$ cat config.mk
export PLATFORM = asap7
export DESIGN_NAME = pipe_hazard_ctrl_flat
export DESIGN_NICKNAME = d
export VERILOG_FILES = /design/src/rtl/pipe_hazard_ctrl_if.sv /design/src/rtl/pipe_hazard_ctrl.sv /design/src/flat_wrapper.sv
export SDC_FILE = /design/constraint.sdc
export NUM_CORES = 1
export LEC_CHECK = 0
export ABC_AREA = 1
export BUFFER_PORTS_ARGS = -buffer_cell BUFx2_ASAP7_75t_R
export CORE_AREA = 1 1 5.8 6
export CORNER = WC
export CTS_CLUSTER_DIAMETER = 8
export DETAILED_ROUTE_END_ITERATION = 6
export DIE_AREA = 0 0 6.8 7
export PLACE_DENSITY = 0.81
export SYNTH_ARGS = -nofsm -noshare
export SYNTH_HDL_FRONTEND = slang
export SYNTH_SLANG_ARGS = --single-unit
$ cat constraint.sdc
# times in ps, capacitances in fF
create_clock -name clk -period 555 [get_ports clk]
set_input_delay 111 -clock clk [delete_from_list [all_inputs] [get_ports clk]]
set_output_delay 111 -clock clk [all_outputs]
set_load 2 [all_outputs]
$ cat src/rtl/pipe_hazard_ctrl_if.sv
// pipe_hazard_ctrl_if: pipeline-to-hazard-unit signal bundle.
// The pipeline side uses the master modport and the hazard controller uses the slave modport.
interface pipe_hazard_ctrl_if #(
    parameter int REG_AW = 4
);
    logic [REG_AW-1:0] RA1D, RA2D, RA1E, RA2E;
    logic [REG_AW-1:0] WA3E, WA3M, WA3W;
    logic              RegWriteE, RegWriteM, RegWriteW;
    logic              MemtoRegE, PCSrcE;
    logic              StallF, StallD, FlushD, FlushE, Busy;
    logic [1:0]        FwdAE, FwdBE;

    modport master (
        output RA1D, RA2D, RA1E, RA2E, WA3E, WA3M, WA3W,
        output RegWriteE, RegWriteM, RegWriteW, MemtoRegE, PCSrcE,
        input  StallF, StallD, FlushD, FlushE, Busy, FwdAE, FwdBE
    );

    modport slave (
        input  RA1D, RA2D, RA1E, RA2E, WA3E, WA3M, WA3W,
        input  RegWriteE, RegWriteM, RegWriteW, MemtoRegE, PCSrcE,
        output StallF, StallD, FlushD, FlushE, Busy, FwdAE, FwdBE
    );
endinterface

$ cat src/rtl/pipe_hazard_ctrl.sv
// pipe_hazard_ctrl: forwarding selects, load-use stall FSM and branch flush control.
// Define HAZARD_PERF_CNT_EN to add the StallCnt/FlushCnt performance counters.
module pipe_hazard_ctrl #(
    parameter int REG_AW  = 4,
    parameter int MEM_LAT = 1,
    parameter int PC_IDX  = 15
) (
    input  logic              clk,
    input  logic              rst,
    pipe_hazard_ctrl_if.slave hz
`ifdef HAZARD_PERF_CNT_EN
    ,
    output logic [31:0]       StallCnt,
    output logic [31:0]       FlushCnt
`endif
);
    localparam logic [REG_AW-1:0] PC       = REG_AW'(PC_IDX);
    localparam logic [3:0]        CNT_INIT = 4'(MEM_LAT > 1 ? MEM_LAT - 2 : 0);

    typedef enum logic {IDLE, LDSTALL} state_t;

    state_t     state, state_n;
    logic [3:0] cnt, cnt_n;
    logic       lu, stall, flush;

    // M holds the younger result, so it takes priority over W.
    assign hz.FwdAE = (hz.RegWriteM && hz.WA3M == hz.RA1E && hz.RA1E != PC) ? 2'b10 :
                      (hz.RegWriteW && hz.WA3W == hz.RA1E && hz.RA1E != PC) ? 2'b01 : 2'b00;
    assign hz.FwdBE = (hz.RegWriteM && hz.WA3M == hz.RA2E && hz.RA2E != PC) ? 2'b10 :
                      (hz.RegWriteW && hz.WA3W == hz.RA2E && hz.RA2E != PC) ? 2'b01 : 2'b00;

    assign lu    = hz.MemtoRegE && hz.RegWriteE && (hz.WA3E == hz.RA1D || hz.WA3E == hz.RA2D);
    assign stall = !rst && !hz.PCSrcE && (state == LDSTALL || lu);
    assign flush = !rst && hz.PCSrcE;

    assign hz.StallF = stall;
    assign hz.StallD = stall;
    assign hz.FlushD = flush;
    assign hz.FlushE = stall || flush;
    assign hz.Busy   = !rst && state == LDSTALL;

    // The first stall cycle is spent in IDLE, so LDSTALL covers the remaining MEM_LAT-1.
    always_comb begin
        state_n = state;
        cnt_n   = cnt;
        if (hz.PCSrcE) begin
            state_n = IDLE;
            cnt_n   = '0;
        end else if (state == IDLE) begin
            if (lu && MEM_LAT > 1) begin
                state_n = LDSTALL;
                cnt_n   = CNT_INIT;
            end
        end else if (cnt == '0) begin
            state_n = IDLE;
        end else begin
            cnt_n = cnt - 4'd1;
        end
    end

    always_ff @(posedge clk) begin
        if (rst) begin
            state <= IDLE;
            cnt   <= '0;
        end else begin
            state <= state_n;
            cnt   <= cnt_n;
        end
    end

`ifdef HAZARD_PERF_CNT_EN
    always_ff @(posedge clk) begin
        if (rst) begin
            StallCnt <= '0;
            FlushCnt <= '0;
        end else begin
            StallCnt <= StallCnt + 32'(stall);
            FlushCnt <= FlushCnt + 32'(hz.PCSrcE);
        end
    end
`endif
endmodule
$ cat src/flat_wrapper.sv
// flat-port wrapper written by rule: the top's interface ports become plain ports
module pipe_hazard_ctrl_flat 
#(
    parameter int REG_AW  = 4,
    parameter int MEM_LAT = 1,
    parameter int PC_IDX  = 15
)
  (clk, rst, hz_RA1D, hz_RA2D, hz_RA1E, hz_RA2E, hz_WA3E, hz_WA3M, hz_WA3W, hz_RegWriteE, hz_RegWriteM, hz_RegWriteW, hz_MemtoRegE, hz_PCSrcE, hz_StallF, hz_StallD, hz_FlushD, hz_FlushE, hz_Busy, hz_FwdAE, hz_FwdBE);
  pipe_hazard_ctrl_if #(.REG_AW(REG_AW)) hz_i ();
  input  logic clk;
  input  logic rst;
  input wire logic [$bits(hz_i.RA1D)-1:0] hz_RA1D;
  input wire logic [$bits(hz_i.RA2D)-1:0] hz_RA2D;
  input wire logic [$bits(hz_i.RA1E)-1:0] hz_RA1E;
  input wire logic [$bits(hz_i.RA2E)-1:0] hz_RA2E;
  input wire logic [$bits(hz_i.WA3E)-1:0] hz_WA3E;
  input wire logic [$bits(hz_i.WA3M)-1:0] hz_WA3M;
  input wire logic [$bits(hz_i.WA3W)-1:0] hz_WA3W;
  input wire logic [$bits(hz_i.RegWriteE)-1:0] hz_RegWriteE;
  input wire logic [$bits(hz_i.RegWriteM)-1:0] hz_RegWriteM;
  input wire logic [$bits(hz_i.RegWriteW)-1:0] hz_RegWriteW;
  input wire logic [$bits(hz_i.MemtoRegE)-1:0] hz_MemtoRegE;
  input wire logic [$bits(hz_i.PCSrcE)-1:0] hz_PCSrcE;
  output wire logic [$bits(hz_i.StallF)-1:0] hz_StallF;
  output wire logic [$bits(hz_i.StallD)-1:0] hz_StallD;
  output wire logic [$bits(hz_i.FlushD)-1:0] hz_FlushD;
  output wire logic [$bits(hz_i.FlushE)-1:0] hz_FlushE;
  output wire logic [$bits(hz_i.Busy)-1:0] hz_Busy;
  output wire logic [$bits(hz_i.FwdAE)-1:0] hz_FwdAE;
  output wire logic [$bits(hz_i.FwdBE)-1:0] hz_FwdBE;
  assign hz_i.RA1D = hz_RA1D;
  assign hz_i.RA2D = hz_RA2D;
  assign hz_i.RA1E = hz_RA1E;
  assign hz_i.RA2E = hz_RA2E;
  assign hz_i.WA3E = hz_WA3E;
  assign hz_i.WA3M = hz_WA3M;
  assign hz_i.WA3W = hz_WA3W;
  assign hz_i.RegWriteE = hz_RegWriteE;
  assign hz_i.RegWriteM = hz_RegWriteM;
  assign hz_i.RegWriteW = hz_RegWriteW;
  assign hz_i.MemtoRegE = hz_MemtoRegE;
  assign hz_i.PCSrcE = hz_PCSrcE;
  assign hz_StallF = hz_i.StallF;
  assign hz_StallD = hz_i.StallD;
  assign hz_FlushD = hz_i.FlushD;
  assign hz_FlushE = hz_i.FlushE;
  assign hz_Busy = hz_i.Busy;
  assign hz_FwdAE = hz_i.FwdAE;
  assign hz_FwdBE = hz_i.FwdBE;
  pipe_hazard_ctrl #(.REG_AW(REG_AW), .MEM_LAT(MEM_LAT), .PC_IDX(PC_IDX)) u_core (.clk(clk), .rst(rst), .hz(hz_i));
endmodule
* Word-level counts from Yosys, hierarchy flattened
Index checks and enable logic that the tools add are counted.
** Storage, ports and cells
- Memories kept :: 0
- Flip-flop bits (word level) :: 5
- Bits of input ports :: 35
- Memory bits (writable) :: 0
- Bits in latches :: 0
- Bits in read-only memories :: 0
- Logic and storage cells :: 41
- Output and inout bits :: 9
** Cells by class
- Add/sub/neg operators :: 1
- Shift-type cells :: 0
- Bitwise logic cells :: 2
- Mux-type cells :: 5
- Order comparisons :: 0
- $mul :: 0
- Reduce and logical (&&, ||, !) cells :: 23
- Equality and inequality tests :: 8
- Divide/modulo/power cells :: 0
** Operators by type and width (count)
- $eq 4x4->1 :: 6
- $logic_and 1x1->1 :: 14
- $ne 4x4->1 const B :: 2
- $logic_not 4->1 :: 1
- $mux 2 :: 2
- $sub 4x1->4 const B :: 1
- $logic_or 1x1->1 :: 3
- $mux 1 :: 3
- $reduce_or 3->1 :: 1
- $logic_not 1->1 :: 2
- $not 1->1 :: 2
- $reduce_and 2->1 :: 1
- $reduce_or 2->1 :: 1

* Depth between registers and ports, before layout
Gate-level depths: netlist of run 1.
- Word-level depth :: 6
- Gate-level depth with buffers :: 6
- Depth with buffers taken out :: 5

* Worst setup path before layout of run 1
Ideal clock, no wire load.
- Path type :: input-to-output
- From :: input hz_RA1D[2]
- To :: output hz_StallF
- Path buffers :: 1
- Arrival :: 296.9 ps
- Setup slack :: 147.1 ps
- Stages :: 6
- Required time :: 444.0 ps
- Cells stage by stage :: XNOR2x2 NAND2x1 NOR2x1 OAI21x1 NAND2x1 BUFx2
** On the way
- Cells in the longest elaborated chain, start to end :: 5
** RTL lines
- from (decl) :: line flat_wrapper.sv:12 : input wire logic [$bits(hz_i.RA1D)-1:0] hz_RA1D;
- $eq 4x4->1 :: line pipe_hazard_ctrl.sv:32 : assign lu = hz.MemtoRegE && hz.RegWriteE && (hz.WA3E == hz.RA1D || hz.WA3E == hz.RA2D);
- $logic_or 1x1->1 :: line pipe_hazard_ctrl.sv:32
- $logic_and 1x1->1 :: line pipe_hazard_ctrl.sv:32
- $logic_or 1x1->1 :: line pipe_hazard_ctrl.sv:33 : assign stall = !rst && !hz.PCSrcE && (state == LDSTALL || lu);
- $logic_and 1x1->1 :: line pipe_hazard_ctrl.sv:33
- to (decl) :: line flat_wrapper.sv:24 : output wire logic [$bits(hz_i.StallF)-1:0] hz_StallF;
Every way passes these cells.

* Worst setup path in the final report of run 1
- From :: input rst
- To :: output hz_StallD
** On the way
- Cells in the longest elaborated chain, start to end :: 3
** RTL lines
- from (decl) :: line flat_wrapper.sv:11 : input logic rst;
- $logic_not 1->1 :: line pipe_hazard_ctrl.sv:33
- $logic_and 1x1->1 (2 in a row) :: line pipe_hazard_ctrl.sv:33
- to (decl) :: line flat_wrapper.sv:25 : output wire logic [$bits(hz_i.StallD)-1:0] hz_StallD;
Every way passes these cells.

==> results of run 1 <==
flip-flops by register name (all words and copies together) (netlist names):
name	flops
u_core.cnt	4
u_core.state	1
cell usage after synthesis (2+ instances only):
cell type,number
NOR3x1,2
NOR2x2,2
NAND2x1,7
AOI21x1,2
DFFHQNx1,5
OR3x1,2
AND3x1,5
INVx1,7
AND2x2,6
BUFx6f,2
NOR2x1,18
XNOR2x2,10
NAND3x1,3
XOR2x2,12
OAI21x1,2
how the worst max path moves through the flow:
stage	startpoint	to	slack (ps)	cells past startpoint
2_1_floorplan	hz_RA1D[2]	hz_StallF	147	6
3_3_place_gp	rst	hz_StallD	124	6
3_5_place_dp	rst	hz_StallD	116	6
4_1_cts	rst	hz_StallD	116	6
5_1_grt	rst	hz_StallD	108	6
6_report	rst	hz_StallD	118	6
worst min-delay path, stage by stage (launching register included):
cell and delay, ps:
DFFHQNx1 74, OR3x1 29, OAI21x1 14
area by class of cell:
type,count,area share
Multi-Input combinational cell,75,0.5834
Timing Repair Buffer,43,0.2073
Sequential cell,5,0.09643
Tap cell,36,0.06943
Inverter,8,0.02411
Clock buffer,4,0.01929
where the power goes:
group	total, mW	internal, mW	switching (mW)
clock	0.00894	0.00561	0.00333
combinational	0.0155	0.00902	0.00633
sequential	0.00847	0.00846	0
kinds of logic after synthesis:
logic type / share of synthesized area
DFF: 0.1325
and+or+nand+nor: 0.4212
xor gates and xnor gates: 0.3205
buffers and inverters: 0.06623
AOI/OAI and AO/OA: 0.05960
layer usage:
metal  vias to the layer above  global-route usage
M7                           -                   0
M2                         405              0.1022
M6                           0                   0
M5                           0             0.03812
M1                         371                   -
M3                          55              0.1249
M4                          30             0.01577
==> flow_summary.yaml, run 1 <==
logic_synthesis:
  synth_top_area_share: 0.1748
  seq_area_frac_synth: 0.1325
  synth_area_leaders: "XOR2x2 17%, XNOR2x2 15%, NOR2x1 14%"
  yosys.area.top_type: "XOR2x2"
  synth_cell_type_count: 21
  synth_ff_type: "DFFHQNx1"
  synthCells: 91
  yosys_warnings: 1
  synthArstFlopShare: 0
  syn-num-nets: 126
  ys_seq_elements: 5
  synth.avg_cell_area_um2: 0.1210
  syn_area_um2: 11.01
worst_setup_path:
  r2r_cells: 5
  critPathMaxFanout: 6
  reg2reg_from: "u_core.cnt[0]$_SDFFE_PP0P_"
  cp_top_family: "simple AND/OR/NAND/NOR gates"
  cpMaxStageDelayCell: "AND3x1"
  critPathBufInv: 2
  rrSetupSlack_ps: 281
  crit_arrival_ps: 326
  regToRegEndpoint: "u_core.cnt[1]$_SDFFE_PP0P_"
  max_stage_delay_ps: 53
  critical_path_class: "input port to output pin"
  worstPathRequired_ps: 444
  endpoint_kind: "output pin"
  crit_chain: "BUFx2, NOR2x1, AND3x1, OAI21x1, NAND2x1, BUFx2"
  critPathMostFrequentCell: "BUFx2"
  setup.worst_path.start_class: "input port"
power_and_ir_drop:
  power_density_nw_per_um2: 2177
  power.total_mw: 0.03292
  max-vdd-ir-drop_mv: 0.6614
  power_leakage_nw: 176.5
clock_tree:
  insertion_delay_ps: 52
  clockBufferDepth: 2
  holdBufCountCts: 0
  clockRootBuffer: "BUFx2"
  clk_pin_slew_ps: 18
  cts_setup_buffers: 0
  cts-resized-gates: 0
  cts_max_level: 1
  cts_tree: "built"
  numCtsBuffers: 3
  clkSinkCount: 5
die:
  start_util: 0.4766
  core_um2: 23.09
  die_area_um2: 47.60
  pin_count: 44
  die_h_um: 7
  fp-row-count: 18
  die_w_um: 6.800
grt:
  grt_pass1_wl_um: 359
  overflow: 0
  first_global_vias: 967
  grt_max_degree: 7
  track_usage: 0.05805
final_layout:
  fin_cells: 171
  final_cell_mix: "47 x BUFx2, 18 x NOR2x1, 12 x XOR2x2"
  area_delta_synth_final_pct: 37.35
  diodes: 0
  fin_util: 0.6547
  final_cell_area_um2: 15.12
  drive_gt1_frac: 0.5926
  layout_commonest_cell: "BUFx2"
  regArea_um2: 1.458
  multi_input_area_um2: 8.821
  fill_cells: 142
  num-nets-final: 171
run_status:
  status: "completed"
timing:
  finalSetupViolCount: 0
  max_freq_mhz: 2288
  drv_slew: 0
  period_minus_slack_ps: 437.1
  max_slew_margin: 0.7816
  post-route-period-util: 0.7875
  skew_ps: 2.526
  fin_hold_ws_ps: 97.67
  final.setup.worst_slack_ps: 117.9
  tightest_slew_ps: 69.88
  fin_tns_setup_ps: 0
  hold_viol: 0
  grt_setup_unrepaired: "false"
placement:
  postPlaceCellArea_um2: 14.83
  port_buffers: 43
  dp_hpwl_um: 203.7
  routabilityCongestion: 0.5006
  place_ws_ps: 116.4
  dp_cells: 167
routing:
  wl_um: 210
  firstDrtPassIters: 2
  top_layer: "M5"
  wl_m3_um: 102
  vias: 861
  drt_iter0_markers: 3
  wl_m4_um: 22
  remaining_drc_errors: 0
  drt-m2-wl_um: 64
  antenna_left: 0
  vias_per_cell: 5.035
  post_drt_wl_per_cell_um: 1.228
min_path:
  hold_path.class: "flip-flop to flip-flop"
  min_to: "u_core.cnt[2]$_SDFFE_PP0P_"
  min_path_cells: 2
  min_from: "u_core.cnt[2]$_SDFFE_PP0P_"
job:
  drv_cap: 0
Power figures use the tool's default switching activity.
==> inputs of run 2 (changes only) <==
--- a/config.mk
+++ b/config.mk
@@ -5,14 +5,14 @@
 export SDC_FILE = /design/constraint.sdc
 export NUM_CORES = 1
 export LEC_CHECK = 0
-export ABC_AREA = 1
+export ABC_AREA = 0
 export BUFFER_PORTS_ARGS = -buffer_cell BUFx2_ASAP7_75t_R
 export CORE_AREA = 1 1 5.8 6
 export CORNER = WC
 export CTS_CLUSTER_DIAMETER = 8
 export DETAILED_ROUTE_END_ITERATION = 6
 export DIE_AREA = 0 0 6.8 7
-export PLACE_DENSITY = 0.81
+export PLACE_DENSITY = 0.75
 export SYNTH_ARGS = -nofsm -noshare
 export SYNTH_HDL_FRONTEND = slang
 export SYNTH_SLANG_ARGS = --single-unit
==> constraint.sdc (replaced) <==
# times in ps, capacitances in fF
create_clock -name clk -period 435 [get_ports clk]
set_input_delay 87 -clock clk [delete_from_list [all_inputs] [get_ports clk]]
set_output_delay 87 -clock clk [all_outputs]
set_load 2 [all_outputs]
==> run 2 against run 1 <==
  * Worst hold slack got worse by 7.2 ps
  * Via count increased by 3.8%
  * Register-to-register slack got worse by 140 ps
  * Synthesized area decreased by 11%
  * Clock power increased by 30%
  * Clock skew decreased by 0.22 ps
  * Critical path depth unchanged
  * Core utilization decreased by 5.1 points
  * Die area unchanged
  * Sequential cell count unchanged
  * Count of clock-buffer cells in the layout unchanged
  * Sequential share of layout area increased by 0.82 points
==> flow_summary.yaml, run 2 <==
run_status:
  status: "completed"
worst_setup_path:
  regToRegEndpoint: "u_core.cnt[2]$_SDFFE_PP0P_"
  critical_path_class: "input port to output pin"
  rrSetupSlack_ps: 144
  endpoint_kind: "output pin"
  worstPathRequired_ps: 348
  critPathMaxFanout: 4
  crit_arrival_ps: 319
  setup.worst_path.start_class: "input port"
  r2r_cells: 4
  reg2reg_from: "u_core.state$_SDFF_PP0_"
logic_synthesis:
  synth_area_leaders: "XNOR2x2 18%, DFFHQNx1 15%, XOR2x2 9.8%"
  synthArstFlopShare: 0
  syn-num-nets: 118
  synth_top_area_share: 0.1795
  synthCells: 83
  syn_area_um2: 9.827
  ys_top_cells_by_count: "11 x INVx1, 11 x XNOR2x2, 9 x AND3x1"
  yosys.area.top_type: "XNOR2x2"
  yosys_warnings: 1
  synth.avg_cell_area_um2: 0.1184
  ys_seq_elements: 5
  synth_ff_type: "DFFHQNx1"
  synth_cell_type_count: 25
  seq_area_frac_synth: 0.1484
routing:
  remaining_drc_errors: 0
  wl_m4_um: 13
  wl_m3_um: 108
  antenna_left: 0
  wl_um: 213
  drt_iter0_markers: 22
  drt-m2-wl_um: 61
  vias: 894
  firstDrtPassIters: 2
  post_drt_wl_per_cell_um: 1.307
  vias_per_cell: 5.485
clock_tree:
  clkSinkCount: 5
  holdBufCountCts: 0
  clockRootBuffer: "BUFx2"
  cts_setup_buffers: 0
  clk_pin_slew_ps: 19
  numCtsBuffers: 3
  insertion_delay_ps: 52
  cts_max_level: 1
  cts_tree: "built"
  cts-resized-gates: 0
  clockBufferDepth: 2
die:
  die_w_um: 6.800
  die_area_um2: 47.60
  pin_count: 44
  start_util: 0.4255
  core_um2: 23.09
  fp-row-count: 18
  die_h_um: 7
placement:
  routabilityCongestion: 0.4871
  dp_hpwl_um: 197
  place_ws_ps: 27.76
  port_buffers: 43
timing:
  grt_setup_unrepaired: "false"
  post-route-period-util: 0.9341
  period_minus_slack_ps: 406.3
  max_slew_margin: 0.7403
  fin_tns_setup_ps: 0
  max_freq_mhz: 2461
  hold_viol: 0
  final.setup.worst_slack_ps: 28.68
  skew_ps: 2.306
  tightest_slew_ps: 83.10
  finalSetupViolCount: 0
  drv_slew: 0
final_layout:
  layout_commonest_cell: "BUFx2"
  reg.largest.list: "u_core.cnt: 4 flops, u_core.state: 1 flops"
  num-nets-final: 163
  largest_reg_flops: 4
  diodes: 0
  final_cell_mix: "47 x BUFx2, 11 x XNOR2x2, 11 x INVx1"
  area_delta_synth_final_pct: 41.84
  drive_gt1_frac: 0.6063
  top_register: "u_core.cnt"
  fill_cells: 156
min_path:
  hold_path.class: "input port to flip-flop"
  min_from: "rst"
  min_path_cells: 3
  min_to: "u_core.state$_SDFF_PP0_"
grt:
  grt_max_degree: 7
  overflow: 0
  first_global_vias: 996
  track_usage: 0.05805
  grt_pass1_wl_um: 353
power_and_ir_drop:
  power_density_nw_per_um2: 2829
  power_leakage_nw: 161.9
  max-vdd-ir-drop_mv: 1.310
job:
  drv_cap: 0
==> run 2: metal layers <==
layer  up-vias  share of wire  GRT usage
M1         366              -          -
M7           -              0          0
M4          40          0.061    0.01577
M2         429           0.29    0.09548
M5           0           0.14    0.04965
M6           0              0          0
M3          59           0.51     0.1216
==> run 2: how the worst max path moves through the flow <==
| stage | startpoint | slack [ps] | endpoint | depth (start not counted) |
|---|---|---|---|---|
| 2_1_floorplan | hz_WA3E[2] | 78 | hz_StallF | 5 |
| 3_3_place_gp | hz_RA2E[1] | 31 | hz_FwdBE[0] | 6 |
| 3_5_place_dp | hz_RA2E[1] | 28 | hz_FwdBE[0] | 6 |
| 4_1_cts | hz_RA2E[1] | 28 | hz_FwdBE[0] | 6 |
| 5_1_grt | hz_RA2E[1] | 19 | hz_FwdBE[0] | 6 |
| 6_report | hz_RA2E[1] | 29 | hz_FwdBE[0] | 6 |
==> run 2: final cells by class <==
| type | instances | area (µm²) | share of cell area |
|---|---|---|---|
| clock buffer | 4 | 0.2916 | 0.02092 |
| inverter | 11 | 0.4811 | 0.03452 |
| multi-input combinational | 64 | 7.523 | 0.5397 |
| sequential | 5 | 1.458 | 0.1046 |
| tap | 36 | 1.050 | 0.07531 |
| timing repair buffer | 43 | 3.135 | 0.2249 |
==> run 2: stage by stage <==
stage	util	hold WS [ps]	power (mW)	cell area [µm²]	cells
6_report	0.6035	90.48	0.03943	13.94	163
3_3_place_gp	0.5909	96.24	0.02800	13.65	159
2_1_floorplan	-	91.25	0.02119	9.827	83
3_5_place_dp	0.5909	98.00	0.02818	13.65	159
4_1_cts	0.6035	90.71	0.03956	13.94	163
5_1_grt	0.6035	93.32	0.04046	13.94	163
==> run 2: cells by family after synthesis <==
logic type,after synthesis,share of synthesized area
buffers and inverters,14,0.08605
XOR/XNOR,18,0.2953
AO/OA/AOI/OAI,14,0.1736
flip-flops,5,0.1484
AND/OR/NAND/NOR,32,0.2967
==> run 2: power by group <==
part	internal, mW	switching (mW)
registers	0.0108	0
logic	0.0106	0.00636
clock network	0.00716	0.00441
total	0.0285	0.0108
==> run 2: worst max-delay path, stage by stage <==
cell	delay, ps
BUFx2	31
AND3x1	32
OA21x2	37
OR5x1	77
AOI21x1	21
BUFx2	34
==> inputs of run 3 (changes only) <==
--- a/config.mk
+++ b/config.mk
@@ -7,12 +7,14 @@
 export LEC_CHECK = 0
 export ABC_AREA = 0
 export BUFFER_PORTS_ARGS = -buffer_cell BUFx2_ASAP7_75t_R
-export CORE_AREA = 1 1 5.8 6
+export CELL_PAD_IN_SITES_DETAIL_PLACEMENT = 0
+export CELL_PAD_IN_SITES_GLOBAL_PLACEMENT = 1
+export CORE_AREA = 1 1 6.7 6.9
 export CORNER = WC
 export CTS_CLUSTER_DIAMETER = 8
 export DETAILED_ROUTE_END_ITERATION = 6
-export DIE_AREA = 0 0 6.8 7
-export PLACE_DENSITY = 0.75
+export DIE_AREA = 0 0 7.7 7.9
+export PLACE_DENSITY = 0.74
 export SYNTH_ARGS = -nofsm -noshare
 export SYNTH_HDL_FRONTEND = slang
 export SYNTH_SLANG_ARGS = --single-unit
==> constraint.sdc (replaced) <==
# times in ps, capacitances in fF
create_clock -name clk -period 435 [get_ports clk]
set_input_delay 65.25 -clock clk [delete_from_list [all_inputs] [get_ports clk]]
set_output_delay 65.25 -clock clk [all_outputs]
set_load 2 [all_outputs]
==> run 3 against run 2 <==
  * Fmax rose by 12%
  * Clock power barely moved
  * Global-route usage fell by 1.3 points
  * Setup slack improved by 45 ps
  * Cell area rose by 1.3%
  * Cell count rose by 3.7%
  * Non-clock buffer count did not move
  * Core utilization fell by 16 points
  * Worst hold slack got worse by 22 ps
  * Largest power group unchanged
==> flow_summary.yaml, run 3 (synthesized netlist as in run 2, its figures left out) <==
run_status:
  status: "completed"
routing:
  firstDrtPassIters: 2
  remaining_drc_errors: 0
  wl_m4_um: 18
  wl_m3_um: 99
  wl_um: 218
  vias: 863
  drt-m2-wl_um: 71
  drt_iter0_markers: 4
  post_drt_wl_per_cell_um: 1.290
  vias_per_cell: 5.107
  antenna_left: 0
power_and_ir_drop:
  max-vdd-ir-drop_mv: 0.9626
  power_leakage_nw: 161.9
  power_density_nw_per_um2: 2798
final_layout:
  reg.largest.list: "u_core.cnt: 4 flops, u_core.state: 1 flops"
  area_delta_synth_final_pct: 43.62
  top_register: "u_core.cnt"
  fill_cells: 191
  final_cell_mix: "47 x BUFx2, 11 x XNOR2x2, 11 x INVx1"
  largest_reg_flops: 4
  diodes: 0
  layout_commonest_cell: "BUFx2"
  drive_gt1_frac: 0.6063
  num-nets-final: 163
min_path:
  hold_path.class: "input port to flip-flop"
  min_from: "rst"
worst_setup_path:
  reg2reg_from: "u_core.state$_SDFF_PP0_"
  crit_arrival_ps: 296
  max_stage_delay_ps: 77
  endpoint_kind: "output pin"
  crit_chain: "BUFx2, AND3x1, OA21x2, OR5x1, AOI21x1, BUFx2"
  cp-startpoint: "hz_RA2E[1]"
  critPathMaxFanout: 4
  critPathMostFrequentCell: "BUFx2"
  cp_top_family: "simple AND/OR/NAND/NOR gates"
  critical_path_class: "input port to output pin"
  critPathBufInv: 2
  cpMaxStageDelayCell: "OR5x1"
  worstPathRequired_ps: 370
  setup.worst_path.start_class: "input port"
timing:
  grt_setup_unrepaired: "false"
  max_freq_mhz: 2765
  period_minus_slack_ps: 361.7
  max_slew_margin: 0.7387
  finalSetupViolCount: 0
  fin_tns_setup_ps: 0
  post-route-period-util: 0.8315
  tightest_slew_ps: 83.62
  final.setup.worst_slack_ps: 73.28
  drv_slew: 0
  fin_hold_ws_ps: 68.58
  hold_viol: 0
  skew_ps: 2.226
die:
  core_um2: 32.15
  die_h_um: 7.900
  die_area_um2: 60.83
  start_util: 0.3057
  fp-row-count: 21
  die_w_um: 7.700
  pin_count: 44
clock_tree:
  cts-resized-gates: 0
  insertion_delay_ps: 52
  cts_max_level: 1
  cts_tree: "built"
  cts_setup_buffers: 0
  clockBufferDepth: 2
  clkSinkCount: 5
  clockRootBuffer: "BUFx2"
  numCtsBuffers: 3
  clk_pin_slew_ps: 19
  holdBufCountCts: 0
grt:
  first_global_vias: 967
  grt_pass1_wl_um: 361
  track_usage: 0.04528
  overflow: 0
  grt_max_degree: 7
placement:
  routabilityCongestion: 0.4778
  dp_hpwl_um: 204
  port_buffers: 43
  place_ws_ps: 72.58
job:
  drv_cap: 0
-- run 3: layer usage --
metal  track usage  share of wire
M2         0.08191           0.33
M3         0.08950           0.45
M4         0.01846          0.083
M5         0.03321           0.13
M6               0              0
M7               0              0
-- run 3: path summary, 6_finish.rpt --
path,endpoint,slack [ps],cells past startpoint
worst max-delay path,hz_FwdBE[0],73,6
worst min-delay path,u_core.state$_SDFF_PP0_,69,3
worst max register to register,u_core.cnt[2]$_SDFFE_PP0P_,141,4
worst min register to register,u_core.cnt[3]$_SDFFE_PP0P_,98,2
-- run 3: where the power goes --
group | total (mW) | internal (mW) | switching, mW | leakage (nW)
clock | 0.0117 | 0.00716 | 0.00452 | 3.77
sequential | 0.0108 | 0.0108 | 0 | 12.5
combinational | 0.0170 | 0.0106 | 0.00632 | 146
total | 0.0395 | 0.0285 | 0.0108 | 162
-- run 3: layout make-up --
cell class              instances  area [µm²]  share of cell area
well taps                      42       1.225             0.08678
clock buffers                   4      0.2916             0.02066
repair buffers                 43       3.135              0.2221
multi-input cells              64       7.523              0.5331
inverters                      11      0.4811             0.03409
flip-flops and latches          5       1.458              0.1033
-- run 3: metrics by stage --
stage                       util  area [µm²]  total power [mW]  cells
after global placement    0.4299       13.82           0.02808    165
after global routing      0.4390       14.11           0.04086    169
after detailed placement  0.4299       13.82           0.02822    165
after CTS                 0.4390       14.11           0.03959    169
final                     0.4390       14.11           0.03950    169
after floorplan                -       9.827           0.02119     83
-- run 3: worst min-delay path, cell delays in order --
cell and delay, ps:
BUFx2 25, OR3x1 31, NOR2x1 18
